[src/rtl/ppu_timing_pkg.sv]
// ppu_timing_pkg: shared timing constants and types for the PPU H/V counter.
//   CNT_W / cnt_t : width and type of the horizontal and vertical counts.
//   NTSC_* / PAL_*: dots per line, lines per frame, vertical-blank first/last line.
//   in_range      : inclusive range test on a count value.
package ppu_timing_pkg;

  localparam int unsigned CNT_W = 9;
  typedef logic [CNT_W-1:0] cnt_t;

  localparam int unsigned NTSC_H_TOTAL  = 341;
  localparam int unsigned NTSC_V_TOTAL  = 262;
  localparam int unsigned NTSC_VB_START = 241;
  localparam int unsigned NTSC_VB_END   = 260;

  localparam int unsigned PAL_H_TOTAL   = 341;
  localparam int unsigned PAL_V_TOTAL   = 312;
  localparam int unsigned PAL_VB_START  = 241;
  localparam int unsigned PAL_VB_END    = 310;

  function automatic logic in_range(cnt_t val, cnt_t lo, cnt_t hi);
    return (val >= lo) && (val <= hi);
  endfunction

endpackage

[src/rtl/hv_counter_if.sv]
// hv_counter_if: control inputs and timing outputs of the H/V counter.
//   CE, CLR, RENDER           : count enable, synchronous clear, rendering enabled.
//   H_out, V_out              : horizontal / vertical counts.
//   VB, BLNK, ODD, EOL, EOF   : vblank, blanking, frame parity, line/frame wrap pulses.
// Modports: master drives the controls, slave is the counter itself.
interface hv_counter_if;
  import ppu_timing_pkg::*;

  logic CE;
  logic CLR;
  logic RENDER;
  cnt_t H_out;
  cnt_t V_out;
  logic VB;
  logic BLNK;
  logic ODD;
  logic EOL;
  logic EOF;

  modport master (
    output CE, CLR, RENDER,
    input  H_out, V_out, VB, BLNK, ODD, EOL, EOF
  );

  modport slave (
    input  CE, CLR, RENDER,
    output H_out, V_out, VB, BLNK, ODD, EOL, EOF
  );

endinterface

[src/rtl/hv_wrap_cnt.sv]
// hv_wrap_cnt: 9-bit wrapping counter.
//   clk, rst : clock, synchronous active-high reset.
//   en       : advance on this edge.
//   clr      : synchronous clear to 0 (over en).
//   term     : last value before wrapping to 0.
//   cnt      : registered count.
//   wrap     : combinational strobe, high when this edge wraps the count.
module hv_wrap_cnt
  import ppu_timing_pkg::*;
(
  input  logic clk,
  input  logic rst,
  input  logic en,
  input  logic clr,
  input  cnt_t term,
  output cnt_t cnt,
  output logic wrap
);

  cnt_t nxt;

  // >= rather than == so a terminal lowered below the current count
  // still wraps instead of running past the total.
  assign wrap = en && (cnt >= term);

  always_comb begin
    nxt = cnt;
    if (clr)       nxt = '0;
    else if (wrap) nxt = '0;
    else if (en)   nxt = cnt + cnt_t'(1);
  end

  always_ff @(posedge clk) begin
    if (rst) cnt <= '0;
    else     cnt <= nxt;
  end

endmodule

[src/rtl/hv_counter.sv]
// hv_counter: PPU horizontal/vertical dot and line counter.
//   PCLK : pixel clock, all state on the rising edge.
//   RES  : synchronous active-high reset.
//   bus  : hv_counter_if.slave (CE, CLR, RENDER in; H_out, V_out, VB, BLNK,
//          ODD, EOL, EOF out, all registered).
// Parameters: H_TOTAL, V_TOTAL, VB_START, VB_END (NTSC defaults).
// Build option: define ODD_FRAME_SKIP_EN to drop the last dot of every odd
// rendered frame.
module hv_counter
  import ppu_timing_pkg::*;
#(
  parameter int unsigned H_TOTAL  = NTSC_H_TOTAL,
  parameter int unsigned V_TOTAL  = NTSC_V_TOTAL,
  parameter int unsigned VB_START = NTSC_VB_START,
  parameter int unsigned VB_END   = NTSC_VB_END
)
(
  input  logic         PCLK,
  input  logic         RES,
  hv_counter_if.slave  bus
);

  localparam cnt_t H_LAST = cnt_t'(H_TOTAL - 1);
  localparam cnt_t V_LAST = cnt_t'(V_TOTAL - 1);
  localparam cnt_t VB_LO  = cnt_t'(VB_START);
  localparam cnt_t VB_HI  = cnt_t'(VB_END);

  cnt_t h_cnt;
  cnt_t v_cnt;
  cnt_t h_term;
  cnt_t v_nxt;
  logic h_wrap;
  logic v_wrap;
  logic vb_nxt;
  logic odd;
  logic vb;
  logic blnk;
  logic eol;
  logic eof;

  // The odd-frame skip is a shortened last line: lowering the H terminal
  // makes the line, and therefore the frame, wrap one dot early.
  always_comb begin
    h_term = H_LAST;
`ifdef ODD_FRAME_SKIP_EN
    if (odd && bus.RENDER && (v_cnt == V_LAST))
      h_term = cnt_t'(H_TOTAL - 2);
`endif
  end

  hv_wrap_cnt u_h (
    .clk  (PCLK),
    .rst  (RES),
    .en   (bus.CE),
    .clr  (bus.CLR),
    .term (h_term),
    .cnt  (h_cnt),
    .wrap (h_wrap)
  );

  hv_wrap_cnt u_v (
    .clk  (PCLK),
    .rst  (RES),
    .en   (h_wrap),
    .clr  (bus.CLR),
    .term (V_LAST),
    .cnt  (v_cnt),
    .wrap (v_wrap)
  );

  // Next V value, so VB changes on the same edge as V_out.
  always_comb begin
    v_nxt = v_cnt;
    if (bus.CLR)     v_nxt = '0;
    else if (v_wrap) v_nxt = '0;
    else if (h_wrap) v_nxt = v_cnt + cnt_t'(1);
  end

  assign vb_nxt = in_range(v_nxt, VB_LO, VB_HI);

  always_ff @(posedge PCLK) begin
    if (RES) begin
      odd  <= 1'b0;
      vb   <= 1'b0;
      blnk <= 1'b1;
      eol  <= 1'b0;
      eof  <= 1'b0;
    end else if (bus.CLR) begin
      vb   <= 1'b0;
      blnk <= ~bus.RENDER;
      eol  <= 1'b0;
      eof  <= 1'b0;
    end else begin
      eol  <= h_wrap;
      eof  <= v_wrap;
      if (v_wrap) odd <= ~odd;
      vb   <= vb_nxt;
      blnk <= ~bus.RENDER | vb_nxt;
    end
  end

  assign bus.H_out = h_cnt;
  assign bus.V_out = v_cnt;
  assign bus.VB    = vb;
  assign bus.BLNK  = blnk;
  assign bus.ODD   = odd;
  assign bus.EOL   = eol;
  assign bus.EOF   = eof;

endmodule

[src/flat_wrapper.sv]
// flat-port wrapper written by rule: the top's interface ports become plain ports
module hv_counter_flat import ppu_timing_pkg::*;
#(
  parameter int unsigned H_TOTAL  = NTSC_H_TOTAL,
  parameter int unsigned V_TOTAL  = NTSC_V_TOTAL,
  parameter int unsigned VB_START = NTSC_VB_START,
  parameter int unsigned VB_END   = NTSC_VB_END
)
  (PCLK, RES, bus_CE, bus_CLR, bus_RENDER, bus_H_out, bus_V_out, bus_VB, bus_BLNK, bus_ODD, bus_EOL, bus_EOF);
  hv_counter_if bus_i ();
  input  logic PCLK;
  input  logic RES;
  input wire logic [$bits(bus_i.CE)-1:0] bus_CE;
  input wire logic [$bits(bus_i.CLR)-1:0] bus_CLR;
  input wire logic [$bits(bus_i.RENDER)-1:0] bus_RENDER;
  output wire logic [$bits(bus_i.H_out)-1:0] bus_H_out;
  output wire logic [$bits(bus_i.V_out)-1:0] bus_V_out;
  output wire logic [$bits(bus_i.VB)-1:0] bus_VB;
  output wire logic [$bits(bus_i.BLNK)-1:0] bus_BLNK;
  output wire logic [$bits(bus_i.ODD)-1:0] bus_ODD;
  output wire logic [$bits(bus_i.EOL)-1:0] bus_EOL;
  output wire logic [$bits(bus_i.EOF)-1:0] bus_EOF;
  assign bus_i.CE = bus_CE;
  assign bus_i.CLR = bus_CLR;
  assign bus_i.RENDER = bus_RENDER;
  assign bus_H_out = bus_i.H_out;
  assign bus_V_out = bus_i.V_out;
  assign bus_VB = bus_i.VB;
  assign bus_BLNK = bus_i.BLNK;
  assign bus_ODD = bus_i.ODD;
  assign bus_EOL = bus_i.EOL;
  assign bus_EOF = bus_i.EOF;
  hv_counter #(.H_TOTAL(H_TOTAL), .V_TOTAL(V_TOTAL), .VB_START(VB_START), .VB_END(VB_END)) u_core (.PCLK(PCLK), .RES(RES), .bus(bus_i));
endmodule
[config.mk]
export PLATFORM = ihp-sg13g2
export DESIGN_NAME = hv_counter_flat
export DESIGN_NICKNAME = d
export VERILOG_FILES = /design/src/rtl/ppu_timing_pkg.sv /design/src/rtl/hv_counter_if.sv /design/src/rtl/hv_wrap_cnt.sv /design/src/rtl/hv_counter.sv /design/src/flat_wrapper.sv
export SDC_FILE = /design/constraint.sdc
export NUM_CORES = 1
export LEC_CHECK = 0
export BUFFER_PORTS_ARGS = -buffer_cell sg13g2_buf_2
export CORE_MARGIN = 25
export CORE_UTILIZATION = 55
export CTS_BUF_LIST = sg13g2_buf_8
export DETAILED_ROUTE_END_ITERATION = 8
export PLACE_DENSITY = 0.82
export SLEW_MARGIN = 5
export SYNTH_ARGS = -nofsm -noshare
export SYNTH_HDL_FRONTEND = slang
export SYNTH_SLANG_ARGS = --single-unit
[constraint.sdc]
create_clock -name PCLK -period 3.4 [get_ports PCLK]
set_input_delay 0.85 -clock PCLK [delete_from_list [all_inputs] [get_ports PCLK]]
set_output_delay 0.85 -clock PCLK [all_outputs]
set_load 0.02 [all_outputs]
[ihp-sg13g2_excerpts/config.mk]
# Some lines of ihp-sg13g2/config.mk
# The design's config.mk overrides what is set with ?=.
export DONT_USE_CELLS += \
sg13g2_lgcp_1 \
sg13g2_sighold \
sg13g2_slgcp_1 \
sg13g2_dfrbp_2
export IO_PLACER_V ?= Metal2
export IO_PLACER_H ?= Metal3
export CORE_MARGIN ?= 17.5
export PLACE_DENSITY ?= 0.65
export MIN_ROUTING_LAYER    ?= Metal2
export MAX_ROUTING_LAYER    ?= Metal5
[ihp-sg13g2_excerpts/tech.lef]
# Some lines of ihp-sg13g2/lef/sg13g2_tech.lef
LAYER Metal1
  TYPE ROUTING ;
  DIRECTION HORIZONTAL ;
  PITCH 0.42 ;
  WIDTH 0.16 ;
END Metal1
LAYER Metal2
  TYPE ROUTING ;
  DIRECTION VERTICAL ;
  PITCH 0.48 ;
  WIDTH 0.20 ;
END Metal2
LAYER Metal3
  TYPE ROUTING ;
  DIRECTION HORIZONTAL ;
  PITCH 0.42 ;
  WIDTH 0.20 ;
END Metal3
LAYER Metal4
  TYPE ROUTING ;
  DIRECTION VERTICAL ;
  PITCH 0.48 ;
  WIDTH 0.20 ;
END Metal4
LAYER Metal5
  TYPE ROUTING ;
  DIRECTION HORIZONTAL ;
  PITCH 0.42 ;
  WIDTH 0.20 ;
END Metal5
# Some lines of ihp-sg13g2/lef/sg13g2_stdcell.lef
SITE CoreSite
  CLASS CORE ;
  SIZE 0.48 BY 3.78 ;
END CoreSite
[ihp-sg13g2_excerpts/setRC.tcl]
# Some lines of ihp-sg13g2/setRC.tcl
# kohm/um and pF/um, for estimates until the routed wires are extracted.
set_layer_rc -layer Metal2 -resistance 2.53519E-03 -capacitance 1.69121E-04
set_layer_rc -layer Metal3 -resistance 1.54329E-03 -capacitance 1.82832E-04
set_layer_rc -layer Metal4 -resistance 6.31424E-04 -capacitance 1.66454E-04
set_layer_rc -layer Metal5 -resistance 6.84051E-04 -capacitance 8.57431E-05
set_wire_rc -signal -resistance 2.07259E-03 -capacitance 1.73072E-04
set_wire_rc -clock -resistance 2.48603E-03 -capacitance 1.44812E-04
[ihp-sg13g2_excerpts/cells.lib]
/* Excerpt of the cell library that the flow read, with its values unchanged. Cells: for some kinds
   of gate, the type with the most instances after synthesis. It also covers part of the worst setup
   path after synthesis. Delay tables are given for some arcs of that path. Where several tables fit
   an arc's edges, the slowest sets its delay; tables that set no delay on this path are left out.
   Other cells, attributes and tables are omitted. */
/* ihp-sg13g2/lib/sg13g2_stdcell_typ_1p20V_25C.lib */
library (sg13g2_stdcell_typ_1p20V_25C) {
  delay_model : table_lookup;
  capacitive_load_unit (1,pf);
  leakage_power_unit : "1pW";
  time_unit : "1ns";
  voltage_unit : "1V";
  nom_temperature : 25;
  nom_voltage : 1.2;
  operating_conditions (sg13g2_stdcell_typ_1p20V_25C) {
    process : 1;
    temperature : 25;
    voltage : 1.2;
  }
  lu_table_template (TIMING_DELAY_7x7ds1) {
    variable_1 : input_net_transition;
    variable_2 : total_output_net_capacitance;
  }
  cell (sg13g2_dfrbpq_1) {
    area : 48.9888;
    cell_leakage_power : 510.516;
    pin (Q) {
      direction : "output";
      function : "IQ";
      max_capacitance : 0.3;
    }
    pin (CLK) {
      direction : "input";
      capacitance : 0.00276968;
    }
    pin (D) {
      direction : "input";
      capacitance : 0.00141962;
    }
    pin (RESET_B) {
      direction : "input";
      capacitance : 0.00508666;
    }
    ff (IQ,IQN) {
      clear : "RESET_B'";
      clocked_on : "CLK";
      next_state : "D";
    }
  }
  cell (sg13g2_nand2_1) {
    area : 7.2576;
    cell_leakage_power : 81.2456;
    pin (Y) {
      direction : "output";
      function : "!(A*B)";
      max_capacitance : 0.3;
    }
    pin (A) {
      direction : "input";
      capacitance : 0.00288593;
    }
    pin (B) {
      direction : "input";
      capacitance : 0.00297812;
    }
  }
  cell (sg13g2_nand3_1) {
    area : 9.072;
    pin (Y) {
      direction : "output";
      function : "!(A*B*C)";
      max_capacitance : 0.3;
      timing () {
        related_pin : "A";
        timing_sense : negative_unate;
        timing_type : combinational;
        cell_fall (TIMING_DELAY_7x7ds1) {
          index_1 ("0.0186, 0.0966, 0.174, 0.3294, 0.6408, 1.263, 2.5074");
          index_2 ("0.001, 0.0234, 0.039, 0.0648, 0.108, 0.18, 0.3");
          values ( \
            "0.0439296, 0.180243, 0.273306, 0.426913, 0.684112, 1.11264, 1.82685", \
            "0.0694206, 0.217081, 0.310674, 0.464647, 0.722055, 1.15111, 1.86538", \
            "0.0856332, 0.252329, 0.347774, 0.502035, 0.759518, 1.18809, 1.90242", \
            "0.108146, 0.311207, 0.416124, 0.575859, 0.834069, 1.2623, 1.97746", \
            "0.140848, 0.401689, 0.527262, 0.708536, 0.98259, 1.41476, 2.12781", \
            "0.187646, 0.531913, 0.692326, 0.915855, 1.23504, 1.70455, 2.43509", \
            "0.254861, 0.712685, 0.926169, 1.21319, 1.61689, 2.17871, 2.99382" \
          );
        }
      }
    }
    pin (A) {
      direction : "input";
      capacitance : 0.00287977;
    }
    pin (B) {
      direction : "input";
      capacitance : 0.00300949;
    }
    pin (C) {
      direction : "input";
      capacitance : 0.00297917;
    }
  }
  cell (sg13g2_nor2_1) {
    area : 7.2576;
    cell_leakage_power : 82.9235;
    pin (Y) {
      direction : "output";
      function : "!(A+B)";
      max_capacitance : 0.3;
      timing () {
        related_pin : "B";
        timing_sense : negative_unate;
        timing_type : combinational;
        cell_fall (TIMING_DELAY_7x7ds1) {
          index_1 ("0.0186, 0.0966, 0.174, 0.3294, 0.6408, 1.263, 2.5074");
          index_2 ("0.001, 0.0234, 0.039, 0.0648, 0.108, 0.18, 0.3");
          values ( \
            "0.0219387, 0.0737406, 0.108211, 0.165142, 0.260506, 0.419373, 0.68405", \
            "0.0431965, 0.119781, 0.157191, 0.215366, 0.310773, 0.469518, 0.734276", \
            "0.0545436, 0.154157, 0.198188, 0.261703, 0.359724, 0.518755, 0.783124", \
            "0.0688692, 0.205559, 0.262306, 0.339533, 0.449556, 0.615191, 0.880689", \
            "0.0873237, 0.280785, 0.358076, 0.459941, 0.597672, 0.790102, 1.0737", \
            "0.10902, 0.384406, 0.495475, 0.63532, 0.822689, 1.06863, 1.40788", \
            "0.131103, 0.515321, 0.67762, 0.882984, 1.14255, 1.48329, 1.92656" \
          );
        }
      }
    }
    pin (A) {
      direction : "input";
      capacitance : 0.00304068;
    }
    pin (B) {
      direction : "input";
      capacitance : 0.00291906;
    }
  }
  cell (sg13g2_xnor2_1) {
    area : 14.5152;
    cell_leakage_power : 194.767;
    pin (Y) {
      direction : "output";
      function : "!(A^B)";
      max_capacitance : 0.3;
      timing () {
        related_pin : "B";
        timing_sense : positive_unate;
        timing_type : combinational;
        when : "A";
        cell_rise (TIMING_DELAY_7x7ds1) {
          index_1 ("0.0186, 0.0966, 0.174, 0.3294, 0.6408, 1.263, 2.5074");
          index_2 ("0.001, 0.0234, 0.039, 0.0648, 0.108, 0.18, 0.3");
          values ( \
            "0.0680719, 0.134896, 0.177704, 0.248856, 0.36832, 0.567506, 0.899342", \
            "0.100331, 0.168662, 0.211868, 0.283028, 0.402285, 0.601294, 0.933372", \
            "0.121679, 0.190904, 0.234317, 0.305513, 0.424818, 0.623668, 0.955764", \
            "0.151833, 0.223555, 0.266759, 0.337825, 0.457747, 0.656362, 0.988317", \
            "0.193827, 0.272249, 0.315637, 0.386263, 0.505466, 0.704191, 1.03646", \
            "0.248798, 0.339586, 0.384086, 0.45566, 0.573466, 0.77121, 1.1025", \
            "0.320612, 0.432492, 0.480335, 0.552726, 0.672576, 0.87284, 1.20327" \
          );
        }
      }
    }
    pin (A) {
      direction : "input";
      capacitance : 0.00562179;
    }
    pin (B) {
      direction : "input";
      capacitance : 0.00508831;
    }
  }
}
# Word level (Yosys, flattened, before mapping)
# Index checks and enable logic that the tools add are counted.
dict set report word_totals {
  regBits 23
  in_bits 5
  wordCells 27
}
dict set report op_classes {
  addsub 2
  magnitude_cmp 4
  mux 4
  n_bitwise 4
  n_reduce_logical 6
}
# op n
set op_table {}
lappend op_table {{9-bit two-way mux} 3}
lappend op_table {{9-bit by 1-bit adder with 9-bit output, second input constant} 2}
lappend op_table {{9-bit greater-or-equal comparator, second input constant} 2}
lappend op_table {{9-bit by 8-bit greater-or-equal comparator with 1-bit output, second input constant} 1}
lappend op_table {{9-bit less-or-equal comparator, second input constant} 1}
lappend op_table {{1-bit logical AND} 3}
lappend op_table {{1-bit inverter} 3}
lappend op_table {{3-bit OR reduction} 1}
lappend op_table {{2-bit AND reduction} 1}
lappend op_table {{2-bit OR reduction} 1}
lappend op_table {{1-bit two-way mux} 1}
lappend op_table {{1-bit bitwise OR} 1}

# Depth between registers and ports, before layout
dict set report depth {
  word_depth 9
  ltp_mapped 7
}

# Modules after synthesis
# Synthesis repeated with hierarchy kept, for this count alone.
dict set report unflattened {
  cells_unflattened 185
  area_unflattened_um2 2719.7
}
# mod instances cells_per_inst area_per_inst_um2 seq_area_each_um2
set modules_own_cells {}
lappend modules_own_cells {hv_wrap_cnt 2 78 1117.6 440.9}
lappend modules_own_cells {hv_counter 1 29 484.4 244.9}

# Least setup slack after synthesis
# OpenSTA, ideal clock, no wires.
dict set report synth_path {
  path_kind {input-to-reg}
  startpoint {input bus_CE}
  endpoint {register u_core.u_h.cnt[7]}
  setup_ns 0.123
  arrival_time_ns 1.513
  t_required_ns 3.277
  setup_slack_ns 1.763
  path_stages 6
  n_path_buf 0
  cell_sequence {nand3_1 > nor2_1 > nand4_1 > nor2_1 > xnor2_1 > nor2_1}
}
dict set report synth_via {
  elab_chain_cells 2
}
# element line_no
set synth_lines {}
lappend synth_lines {{start, declared} flat_wrapper.sv:13} ;# input wire logic [$bits(bus_i.CE)-1:0] bus_CE;
lappend synth_lines {{1-bit logical AND} hv_wrap_cnt.sv:24} ;# assign wrap = en && (cnt >= term);
lappend synth_lines {{3-bit OR reduction (no line)} --}
lappend synth_lines {{end signal, assigned} hv_wrap_cnt.sv:35} ;# else cnt <= nxt;
lappend synth_lines {{end, declared} hv_wrap_cnt.sv:16} ;# output cnt_t cnt,
# Several ways; a longest one is shown, not always the timed one.
# A chain may end at the register's enable or synchronous reset.

# Worst setup path after layout
dict set report layout_path {
  startpoint {input bus_CE}
  endpoint {register u_core.u_h.cnt[8]}
}
# Same word-level chain as after synthesis.

# The excerpt's cells in the synthesized netlist
# cell n area_um2
set synth_cells_by_type {}
lappend synth_cells_by_type {nor2_1 24 174.2}
lappend synth_cells_by_type {dfrbpq_1 23 1126.7}
lappend synth_cells_by_type {nand2_1 10 72.6}
lappend synth_cells_by_type {xnor2_1 9 130.6}
lappend synth_cells_by_type {nand3_1 4 36.3}
lappend synth_cells_by_type {{other types (20)} 55 575.2}
lappend synth_cells_by_type {{all cells} 125 2115.6}

# Slew, load and delay along the worst setup path after synthesis
# OpenSTA, ideal clock, no wires.
dict set report synth_launch {
  path_kind {input-to-reg}
  port_arrival_ns 0.8500
}
# cell pins edge_in_out in_slew_ns load_cap_pF arc_delay_ns
set synth_path_arcs {}
lappend synth_path_arcs {nand3_1 {A to Y} {rise to fall} 0.0000 0.0079 0.0791}
lappend synth_path_arcs {nor2_1 {B to Y} {fall to rise} 0.1004 0.0144 0.1464}
lappend synth_path_arcs {nand4_1 {D to Y} {rise to fall} 0.1438 0.0079 0.1766}
lappend synth_path_arcs {nor2_1 {B to Y} {fall to rise} 0.1403 0.0082 0.1157}
lappend synth_path_arcs {xnor2_1 {B to Y} {rise to rise} 0.1041 0.0030 0.1085}
lappend synth_path_arcs {nor2_1 {B to Y} {rise to fall} 0.0689 0.0014 0.0370}
dict set report synth_path_end {
  arrival_time_ns 1.5132
  t_required_ns 3.2766
  setup_slack_ns 1.7634
}

==> results.md <==
- Status: finished, final reports clean
- Detail Route Antenna Nets: 0
- Simple-gate share of the synthesized area: ~25%
- Top Ports: 28
- Drt pass-1 iters: 4
- Synth area leader: dfrbpq_1
- Min-delay worst type: reg2reg
- Worst-path fanout max: 5
- Vias in the first global route: about 960
- RSZ-0062 raised after global routing: no
- First-pass GRT wire length: 5800 um
- CP Class: in2reg
- Tap Cells: 0
- Initial antenna violation count: 0
- Most frequent cells after synthesis: 24 x nor2_1, 23 x dfrbpq_1, 10 x nand2_1
- Avg Inst Size Synth: between 15 and 20 sq um
- Register area share after synthesis: a little over half
- Post-route insts no fill: roughly 180
- Drt wl/cell: about 19 um
- DRC: 0
- Detail-routed via count per cell: around 5.1
- Bufs and invs on worst path: 1
- Critical path cell sequence: buf_2 -> nand3_1 -> nor2_1 -> nand4_1 -> nor2_1 -> a21oi_1 -> nor2_1
- Leakage: around 0.077 uW
- Die area: 0.0125 sq mm
- Gate Count Post-Synth: 125
- Final Hold Viols: 0
- Nets: approximately 190
- Max-fanout violation count: 0
- DP Cell Count: approximately 180
- Clk buf depth: 2
- # clock sinks: 23
- Share of layout cells above drive strength 1: a little under a fifth
- Largest family of logic cells by synthesized area: simple AND/OR/NAND/NOR gates
- Setup violations, final: 0
- Share of the synthesized area in the top cell type: 53.3%
- Starting Density: around 57%
- P&R area growth vs syn: 24.5%
- Unique cell type count in the Yosys netlist: 25
- Largest net degree at the start of global routing: 9
- Clock skew: roughly 0.0019 ns
- CTS H-tree lvls: 2
- Synthesis-stage register bit count: 23
- Post-CTS setup buffers: 0
- Largest cells by area after synthesis: dfrbpq_1 53%, nor2_1 8.2%, xnor2_1 6.2%
- Max Slew Vio Count: 0
- Final Cycle Share: 49.5%
- Post-cts resize count: 0
- Dpl hpwl: around 2900 um
- FP Rows: 16
- CP max stage delay: 0.20 ns
- Tot GR Track Use: 4.23%
- Routed wire length: 3530 um
- CTS Buf Count: 5
- Compound-gate portion of the synthesized area: under 10%
- Worst setup SP type: primary input
- Setup crit end kind: register
- Worst-Margin Slew: ~0.22 ns
- CTS tree: built
- Max Freq: a little under 600 MHz
- Worst-skew pair later-pin latency: around 0.14 ns
- CP delay by family, top: simple AND/OR/NAND/NOR gates
- Root Buffer: buf_8
- Pwr Density: between 200 and 250 mW/mm^2
- Die height: about 110 um
- Core area: 0.00372 sq mm
- Final setup TNS: 0 ns
- Ys Warns: 1
- Top-count cell post-synth: nor2_1
- Iter 0 DRT Violations: 31
- Worst path required time: 3.42 ns
- Port Buf Inserts: 27
- Data arrival, critical path: around 1.7 ns
- Ys flop type: dfrbpq_1
- XOR/XNOR Fraction of Synth Area: approximately 11%
- Ant. Diodes: 0
- Die width: approximately 110 um
- Clock-pin slew on the worst setup and hold paths: around 0.030 ns
- Fin util: a little under three quarters
- Vias: 915
- Post-synthesis mux area share: less than 1%
- Placed cell areas: between 0.002 and 0.003 sq mm
- Maximum vdd drop: 2.09 mV
- Routability cong.: just over 0.5
- Hold WS: around 0.31 ns
- Design area: about 0.0026 sq mm
- Hold buffers post-CTS: 0
- Post-Syn Area: roughly 0.0021 sq mm
- GRT overflow: 0
- Minimum clock period: around 1.7 ns
- Slew HR: between 90% and 100%
- MaxCap Viol Count: 0
- Crit path top cell by count: nor2_1
- CP max-delay cell: nand4_1
placed cells by master (no fill, tap or decap), types with 3 or more instances in the layout:
master     n
nand3_1    4
nand4_1    6
buf_1      3
buf_8      5
inv_1      8
and2_1     5
buf_2     27
nand2_1   10
nor3_1     4
xnor2_1    9
dfrbpq_1  23
nor2_1    24
o21ai_1    5
a21oi_1    5
tiehi     23
xor2_1     7
path summary, 6_finish.rpt:
| path | start | to | slack, ns | cells after the start |
|---|---|---|---|---|
| setup / recovery | bus_CE | u_core.u_h.cnt[8]$_SDFFE_PP0P_ | 1.72 | 7 |
| hold / removal | u_core.u_h.cnt[8]$_SDFFE_PP0P_ | u_core.u_h.cnt[8]$_SDFFE_PP0P_ | 0.31 | 2 |
| setup reg to reg | u_core.u_v.cnt[1]$_SDFF_PP0_ | u_core.bus.VB$_SDFF_PP0_ | 2.13 | 6 |
| hold reg to reg | u_core.u_h.cnt[8]$_SDFFE_PP0P_ | u_core.u_h.cnt[8]$_SDFFE_PP0P_ | 0.31 | 2 |
worst min-delay path, cell delays in order, from the launching register on:
cell      delay, ns
dfrbpq_1       0.19
a21oi_1        0.05
nor2_1         0.04
per-layer routing:
layer	global-route usage, %	share of wire, %	wire length [um]
Metal2	11.2	57	2020
Metal4	0	0.48	17
Metal3	6.32	42	1480
Metal5	0	0	0
state kept, by name, indices dropped and copies added (netlist names):
name and cells:
u_core.u_v.cnt 9, u_core.bus.VB 1, u_core.bus.BLNK 1, u_core.bus.EOL 1
u_core.u_h.cnt 9, u_core.bus.ODD 1, u_core.bus.EOF 1
final cells by class:
cell class / count / area [sq um]
clock buffer: 5 / 118
clock inverter: 1 / 5.44
fill: 190 / 1080
inverter: 7 / 38.1
multi-input combinational: 92 / 913
sequential: 23 / 1130
tie: 23 / 167
timing repair buffer: 30 / 267
per-stage QoR:
| step | power (uW) | setup WS, ns |
|---|---|---|
| 3_5_place_dp | 383 | 1.57 |
| 4_1_cts | 557 | 1.72 |
| 6_report | 554 | 1.72 |
| 3_3_place_gp | 383 | 1.63 |
| 2_1_floorplan | 378 | 1.76 |
| 5_1_grt | 571 | 1.57 |
power breakdown:
part | internal [uW] | switching (uW) | total (uW)
logic | 3.77 | 8.65 | 12.4
clock network | 109 | 64.8 | 174
registers | 367 | 0.642 | 368
total | 480 | 74.1 | 554
logic make-up after synthesis:
group,Yosys count
AO/OA/AOI/OAI,13
XOR/XNOR,16
buffers and inverters,9
flip-flops,23
multiplexers,1
other,1
AND/OR/NAND/NOR,62
Power figures use the tool's default switching activity.
